## src/rtl/outport_arbiter.sv

```systemverilog
// Round-robin arbiter for one output port: grants a single requesting inport,
// holds the grant until end-of-packet or watchdog expiry, then drains the mux pipeline.
module outport_arbiter #(
  parameter int no_inport      = 6,
  parameter int timeout_cycles = 255,
  parameter int cnt_width      = 8
) (
  input  logic                 clk,
  input  logic                 rs,
  input  logic [no_inport-1:0] reqs,
  input  logic                 release_sig,
  output logic [no_inport-1:0] select,
  output logic                 en,
  output logic                 busy,
  output logic                 timeout
);

  localparam int PW = (no_inport > 1) ? $clog2(no_inport) : 1;
  localparam logic [cnt_width-1:0] WD_LAST  = cnt_width'(timeout_cycles - 1);
  localparam logic [PW-1:0]        LAST_IDX = PW'(no_inport - 1);

  typedef enum logic [1:0] {
    S_IDLE  = 2'b00,
    S_GRANT = 2'b01,
    S_DRAIN = 2'b10
  } state_t;

  state_t                 r_state, w_state_nxt;
  logic [no_inport-1:0]   r_select, w_select_nxt, w_onehot;
  logic                   r_en, w_en_nxt;
  logic                   r_timeout, w_timeout_nxt;
  logic [PW-1:0]          r_ptr, r_win, w_win;
  logic [cnt_width-1:0]   r_wdog;
  logic                   r_drain;
  logic                   w_found, w_expire, w_end;

  function automatic logic [PW-1:0] wrap_add(input logic [PW-1:0] base, input int unsigned off);
    int unsigned s;
    s = 32'(base) + off;
    if (s >= 32'(no_inport)) s = s - 32'(no_inport);
    return PW'(s);
  endfunction

  // First requester at or after ptr, wrapping modulo no_inport.
  always_comb begin
    w_found  = 1'b0;
    w_win    = '0;
    for (int unsigned k = 0; k < no_inport; k++) begin
      if (!w_found && reqs[wrap_add(r_ptr, k)]) begin
        w_found = 1'b1;
        w_win   = wrap_add(r_ptr, k);
      end
    end
    w_onehot = '0;
    if (w_found) w_onehot[w_win] = 1'b1;
  end

  assign w_expire = (timeout_cycles != 0) && (r_wdog == WD_LAST);
  assign w_end    = release_sig || w_expire;

  always_comb begin
    w_state_nxt = S_IDLE;
    case (r_state)
      S_IDLE:  w_state_nxt = w_found ? S_GRANT : S_IDLE;
      S_GRANT: w_state_nxt = w_end ? S_DRAIN : S_GRANT;
      S_DRAIN: w_state_nxt = r_drain ? S_IDLE : S_DRAIN;
      default: w_state_nxt = S_IDLE;
    endcase
  end

  // Next values of the registered outputs; release wins over a coincident expiry.
  always_comb begin
    w_select_nxt  = r_select;
    w_en_nxt      = r_en;
    w_timeout_nxt = 1'b0;
    case (r_state)
      S_IDLE: begin
        w_select_nxt = w_found ? w_onehot : '0;
        w_en_nxt     = w_found;
      end
      S_GRANT: begin
        if (w_end) begin
          w_en_nxt      = 1'b0;
          w_timeout_nxt = w_expire && !release_sig;
        end
      end
      S_DRAIN: begin
        w_en_nxt = 1'b0;
        if (r_drain) w_select_nxt = '0;
      end
      default: begin
        w_select_nxt = '0;
        w_en_nxt     = 1'b0;
      end
    endcase
  end

  always_ff @(posedge clk or negedge rs) begin
    if (!rs) begin
      r_state   <= S_IDLE;
      r_select  <= '0;
      r_en      <= 1'b0;
      r_timeout <= 1'b0;
      r_ptr     <= '0;
      r_win     <= '0;
      r_wdog    <= '0;
      r_drain   <= 1'b0;
    end else begin
      r_state   <= w_state_nxt;
      r_select  <= w_select_nxt;
      r_en      <= w_en_nxt;
      r_timeout <= w_timeout_nxt;
      case (r_state)
        S_IDLE: begin
          r_wdog  <= '0;
          r_drain <= 1'b0;
          if (w_found) r_win <= w_win;
        end
        S_GRANT: begin
          r_wdog  <= r_wdog + 1'b1;
          r_drain <= 1'b0;
          if (w_end) r_ptr <= (r_win == LAST_IDX) ? '0 : r_win + PW'(1);
        end
        S_DRAIN: r_drain <= 1'b1;
        default: begin
          r_wdog  <= '0;
          r_drain <= 1'b0;
        end
      endcase
    end
  end

  assign select  = r_select;
  assign en      = r_en;
  assign busy    = (r_state != S_IDLE);
  assign timeout = r_timeout;

endmodule

```

## config.mk

```make
export PLATFORM = asap7
export DESIGN_NAME = outport_arbiter
export DESIGN_NICKNAME = d
export VERILOG_FILES = /design/src/rtl/outport_arbiter.sv
export SDC_FILE = /design/constraint.sdc
export NUM_CORES = 1
export LEC_CHECK = 0
export BUFFER_PORTS_ARGS = -buffer_cell BUFx4_ASAP7_75t_R
export CAP_MARGIN = 25
export CORE_MARGIN = 1
export CORE_UTILIZATION = 52
export CORNER = TC
export DETAILED_ROUTE_END_ITERATION = 10
export GPL_TIMING_DRIVEN = 0
export PLACE_DENSITY_LB_ADDON = 0.2
export SYNTH_ARGS = -nofsm -noshare
export SYNTH_HDL_FRONTEND = slang
export SYNTH_SLANG_ARGS = --single-unit
export TNS_END_PERCENT = 100
```

## constraint.sdc

```tcl
# times in ps, capacitances in fF
create_clock -name clk -period 700 [get_ports clk]
set_clock_uncertainty 10 [all_clocks]
set_input_delay 105 -clock clk [delete_from_list [all_inputs] [get_ports clk]]
set_output_delay 105 -clock clk [all_outputs]
set_load 5 [all_outputs]
```

# Yosys cells after proc, flatten, opt, wreduce, memory -nomap -nowiden

Index checks and enable logic that the tools add are counted.

Reductions and logical operators: 19
Order comparisons: 14
Shift-type cells: 0
Add/subtract/negate cells: 13
Multipliers: 0
Mux-type cells: 46
Divide/modulo/power cells: 0
Equality and inequality tests: 6
Bitwise logic cells: 1

Operators by type and width:

| operator                                                          | number |
|---|---|
| 2-to-1 mux 3 bit                                                  | 13 |
| less-than comparator 3 x 4 -> 1 bit, second input constant        | 7 |
| greater-or-equal comparator 4 x 3 -> 1 bit, second input constant | 5 |
| binary-select mux 1 bit (select 3 bit)                            | 6 |
| 2-to-1 mux 1 bit                                                  | 18 |
| one-hot mux 6 bit (3 select lines)                                | 1 |
| subtractor 3 bit, second input constant                           | 6 |
| one-hot mux 8 bit (2 select lines)                                | 1 |
| 2-to-1 mux 6 bit                                                  | 2 |
| adder 3 x 2 -> 4 bit, second input constant                       | 2 |
| adder 3 x 3 -> 4 bit, second input constant                       | 2 |
| adder 8 x 1 -> 8 bit, second input constant                       | 1 |
| == test 8 bit, second input constant                              | 1 |
| logical AND 1 bit                                                 | 7 |
| zero test 1 bit                                                   | 6 |
| one-hot mux 2 bit (3 select lines)                                | 1 |
| AND reduction 2 bit                                               | 3 |
| adder 3 x 1 -> 4 bit, second input constant                       | 1 |
| 2-to-1 mux 2 bit                                                  | 2 |
| inequality test 2 bit, second input constant                      | 2 |
| adder 3 x 1 -> 3 bit, second input constant                       | 1 |
| demux 1 bit (select 3 bit)                                        | 1 |
| == test 3 bit, second input constant                              | 1 |
| greater-or-equal comparator 3 x 1 -> 1 bit, second input constant | 1 |
| other kinds (8)                                                   | 8 |

Output and inout port bits: 9
Latch bits: 0
Logic and storage cells: 107
Input port bits: 9
Memories kept: 0
Register bits after elaboration: 25
RAM bits: 0
Bits in read-only memories: 0

# Depth between registers and ports, before layout

Depth in word-level cells: 26
Mapped depth: 10
Gate-level depth less buffers: 8

# Worst setup path after synthesis

Ideal clock, no wire load.

Path kind: in2reg
From: input reqs[5]
To: register r_select[3] (netlist: select[3])
Data arrival time: 346.8 ps
Path buffers: 1
Library setup time: 27.5 ps
Slack: 315.7 ps
Stages: 9
Data required time: 662.5 ps
Path through: INVx1 > OA211x2 > OA211x2 > OR3x2 > AND4x2 > AO21x1 > BUFx6f > OR3x1 > OAI22x1

Word-level cells in the longest chain between the ends: 24
Elaborated cells on any way between the ends: 41
Those cells by class: order compare: 2; mux: 28; reduce/logical: 11

RTL lines:

| item                                                                                                                    | RTL line | text |
|---|---|---|
| start: declaration                                                                                                      | 10       | `input logic [no_inport-1:0] reqs,` |
| binary-select mux 1 bit (select 3 bit)                                                                                  | 49       | `if (!w_found && reqs[wrap_add(r_ptr, k)]) begin` |
| 2-to-1 mux 1 bit (implied by the code)                                                                                  | 49       |  |
| 2-to-1 mux 1 bit                                                                                                        | 49       |  |
| zero test 1 bit                                                                                                         | 49       |  |
| logical AND 1 bit                                                                                                       | 49       |  |
| 2-to-1 mux 1 bit                                                                                                        | 49       |  |
| zero test 1 bit                                                                                                         | 49       |  |
| logical AND 1 bit                                                                                                       | 49       |  |
| [8 not listed]                                                                                                          | n/a      |  |
| logical AND 1 bit                                                                                                       | 49       |  |
| 2-to-1 mux 3 bit                                                                                                        | 49       |  |
| less-than comparator 3 x 4 -> 1 bit (implied by the code) or greater-or-equal comparator 3 x 1 -> 1 bit (tied branches) | 55       | `if (w_found) w_onehot[w_win] = 1'b1;` |
| logical AND 1 bit (implied by the code)                                                                                 | 55       |  |
| 2-to-1 mux 1 bit (implied by the code)                                                                                  | 55       |  |
| demux 1 bit (select 3 bit)                                                                                              | 55       |  |
| 2-to-1 mux 6 bit (*)                                                                                                    | 78       | `w_select_nxt = w_found ? w_onehot : '0;` |
| one-hot mux 6 bit (3 select lines) (*)                                                                                  | 76       | `case (r_state)` |
| end signal: assignment                                                                                                  | 110      | `r_select <= w_select_nxt;` |
| end: declaration                                                                                                        | 29       | `logic [no_inport-1:0] r_select, w_select_nxt, w_onehot;` |

Every way passes the cells marked *; elsewhere a longest branch is shown, timed or not. The select of a mux whose other input is x is not followed.
A chain may end at the register's enable or synchronous reset.

# Worst setup path in the final report

From: register r_ptr[1]
To: register r_select[5] (netlist: select[5])

Word-level cells in the longest chain between the ends: 26
Elaborated cells on any way between the ends: 64
Those cells by class: add/sub: 11; order compare: 8; mux: 34; reduce/logical: 11

RTL lines:

| item                                                          | RTL line | text |
|---|---|---|
| start: declaration                                            | 32       | `logic [PW-1:0] r_ptr, r_win, w_win;` |
| start signal: assignment                                      | 122      | `if (w_end) r_ptr <= (r_win == LAST_IDX) ? '0 : r_win + PW'(1);` |
| branches (longest 24 deep; another with adder 3 x 1 -> 4 bit) | n/a      |  |
| 2-to-1 mux 6 bit (*)                                          | 78       |  |
| one-hot mux 6 bit (3 select lines) (*)                        | 76       |  |

Mark *: on every way between the ends. The select of a mux whose other input is x is not followed.

==> summary.txt <==
Logic synthesis
  – Post-Syn Area: 27.9 sq um
  – Register area share after synthesis: 0.339
  – Mapped Avg Cell Area: 0.129 sq um
  – Cell count after synthesis: 216
  – Netlist cell types: 32
  – Seq cells post-synth: 25
  – Yosys warnings: 1

Setup path
  – Top cell by count, worst path: AOI21x1
  – Family with the most delay on the worst path: simple AND/OR/NAND/NOR gates
  – Endpoint class of the critical path: register
  – Critical Path Max Stage Delay: 90 ps
  – Cells along the critical path: BUFx3, NAND2x1, AOI21x1, OR4x1, AOI21x1, AND4x2, AOI211x1, OR3x1, OAI22x1
  – WS Path Type: register to register
  – WP data arrival: 432 ps
  – Required time of the worst setup path: 722 ps
  – Startpoint types: register
  – CP bufs+invs: 1
  – Worst r2r src: r_ptr[1]
  – Slowest cell on the critical path: DFFASRHQNx1
  – CP startpoint: r_ptr[1]
  – Worst-path maximum fanout: 10

STA
  – Slew HR: 0.798
  – Worst slew pin tran: 64.5 ps
  – Final worst setup slack: 289 ps
  – RSZ-0062 raised after global routing: false
  – Tmin final: 411 ps
  – Final setup vio count: 0
  – Worst Hold Margin: 41.9 ps
  – Pins Over Slew Limit: 0
  – Final period util: 0.587
  – Fin Setup TNS: 0 ps
  – Fmax: 2440 MHz
  – Final hold vios: 0

Cells and area
  – Design Area, Final: 32.5 sq um
  – N_diodes: 0
  – Fin nets: 271
  – Ratio of cells with drive above 1 in the final layout: 0.295
  – End-of-flow core utilization: 0.636
  – Most common cell after layout, fill and taps aside: INVx1
  – Most frequent cells in the layout: INVx1 (28), DFFASRHQNx1 (25), TIEHIx1 (25), AO21x1 (18), BUFx4 (17)
  – Area growth, synth to finish: 16.5%

Floorplan
  – Core ar.: 51.2 sq um
  – Boundary Pins: 18
  – Starting density of the core: 0.546
  – Row count: 26
  – Die width: 9.33 um
  – Die height: 9.33 um
  – DIE AREA: 87.0 sq um

Clock tree
  – CTS Sinks: 25
  – CTS tree: built
  – Num CTS Buffers: 3
  – CTS root buf: BUFx2
  – Post-CTS sizing: 0
  – Setup Buffers After CTS: 0
  – Max H-tree Level: 1
  – Reg clk slew, reported paths: 47 ps
  – CTS Buffer Depth: 2
  – Worst skew pair latency: 53 ps
  – Hold buffers post-CTS: 0

Route
  – Wire per inst: 1.58 um
  – First drt pass iteration count: 3
  – Post-route ant nets: 0
  – Vias/cell: 6.88
  – Drt initial violations: 103
  – DR vias: 2154
  – Number of remaining DRC errors: 0
  – Post-Route WL: 495 um

Placement
  – PortBufs: 17
  – Dpl hpwl: 394 um
  – Routability cong.: 0.552
  – Dpl ws: 278 ps
  – Placed Instance Area: 32.2 sq um

Global routing
  – Total GRT Usage: 0.0760
  – Final global-route overflow total: 0
  – Largest net degree at the start of global routing: 26
  – Vias in the first global route: 1957
  – First-pass GRT wire length: 877 um

Job
  – Max Cap Viol: 0

Hold path
  – HP Class: input port to async pin

Pwr
  – Power Dens Cells: 10400 mW/mm^2
  – Maximum VDD drop: 2200 uV
  – Pleak: 22.4 nW

Status
  – Outcome: finished, final reports clean
-- sequential cells by signal (all words and copies together), names as in the netlist --
signal   count
r_state      2
r_win        3
en           1
r_drain      1
r_wdog       8
timeout      1
select       6
r_ptr        3
-- through the flow --
step | power, mW | cells
after floorplan | 0.290 | 240
after global routing | 0.355 | 313
after global placement | 0.320 | 309
after detailed placement | 0.321 | 309
final | 0.340 | 313
after CTS | 0.339 | 313
-- worst register-to-register path: stages, from the launching register on --
cell,delay [ps]
DFFASRHQNx1,90
BUFx3,41
NAND2x1,25
AOI21x1,12
OR4x1,46
AOI21x1,17
AND4x2,46
AOI211x1,40
OR3x1,45
OAI22x1,18
-- path summary, 6_finish.rpt --
| check | depth (start not counted) | end | slack [ps] |
|---|---|---|---|
| max reg2reg | 9 | select[5] | 289 |
| min in group clk | 1 | en | 44 |
| max | 9 | select[5] | 289 |
| min | 1 | timeout | 42 |
| max in group asynchronous | 1 | r_ptr[2] | 614 |
| min reg2reg | 1 | en | 44 |
-- synth_stat cells --
cell type    instances  share of area
OR4x1                2         0.0073
AND3x1               8          0.025
BUFx2                1         0.0026
BUFx6f               2          0.010
AO32x1              12          0.050
BUFx12f              1         0.0094
AO22x1               1         0.0047
OA211x2             12          0.050
AOI211x1             2          0.013
NOR3x1               3          0.017
NAND2x2              3          0.016
TIEHIx1              1         0.0016
DFFASRHQNx1         25           0.34
AND4x2               1         0.0042
NAND2x1             13          0.041
AND4x1               4          0.015
OR3x1               13          0.041
INVx1               28          0.044
OAI21x1             10          0.042
OAI22x1              7          0.037
AO21x1              18          0.056
OR2x2                6          0.019
BUFx3                3         0.0094
XNOR2x2              3          0.017
OA21x2               9          0.033
OR3x2                1         0.0037
AND2x4               1         0.0052
AOI21x1              7          0.029
NOR2x1               5          0.016
INVx2                2         0.0042
AND2x2              11          0.034
OR5x1                1         0.0042
-- per-layer routing --
metal / up-vias / track usage / wire [um]
M5: 0 / 0.0191 / 10
M3: 113 / 0.144 / 234
M4: 10 / 0.0145 / 49
M1: 840 / - / -
M2: 1191 / 0.194 / 201
M6: 0 / 0 / 0
M7: - / 0 / 0
-- area by class of cell --
cell class	count	area (sq um)
Buffer	7	0.889
Clock buffer	3	0.219
Clock inverter	1	0.0875
Fill cell	297	18.6
Inverter	30	1.34
Multi-Input combinational cell	153	16.2
Sequential cell	25	9.48
Tap cell	52	1.52
Tie cell	25	1.09
Timing Repair Buffer	17	1.74
-- power breakdown --
part           total [mW]  switching (mW)  internal, mW
registers          0.0686          0.0156        0.0531
clock network      0.0189          0.0137       0.00519
logic               0.252           0.136         0.116
total               0.340           0.165         0.174
-- logic make-up after synthesis --
group,share of synthesized area
simple gates,0.248
buf+inv,0.0799
other cells,0.00157
compound gates,0.314
xor+xnor,0.0172
flops,0.339
Note: power is estimated with default switching activity, not from simulation.
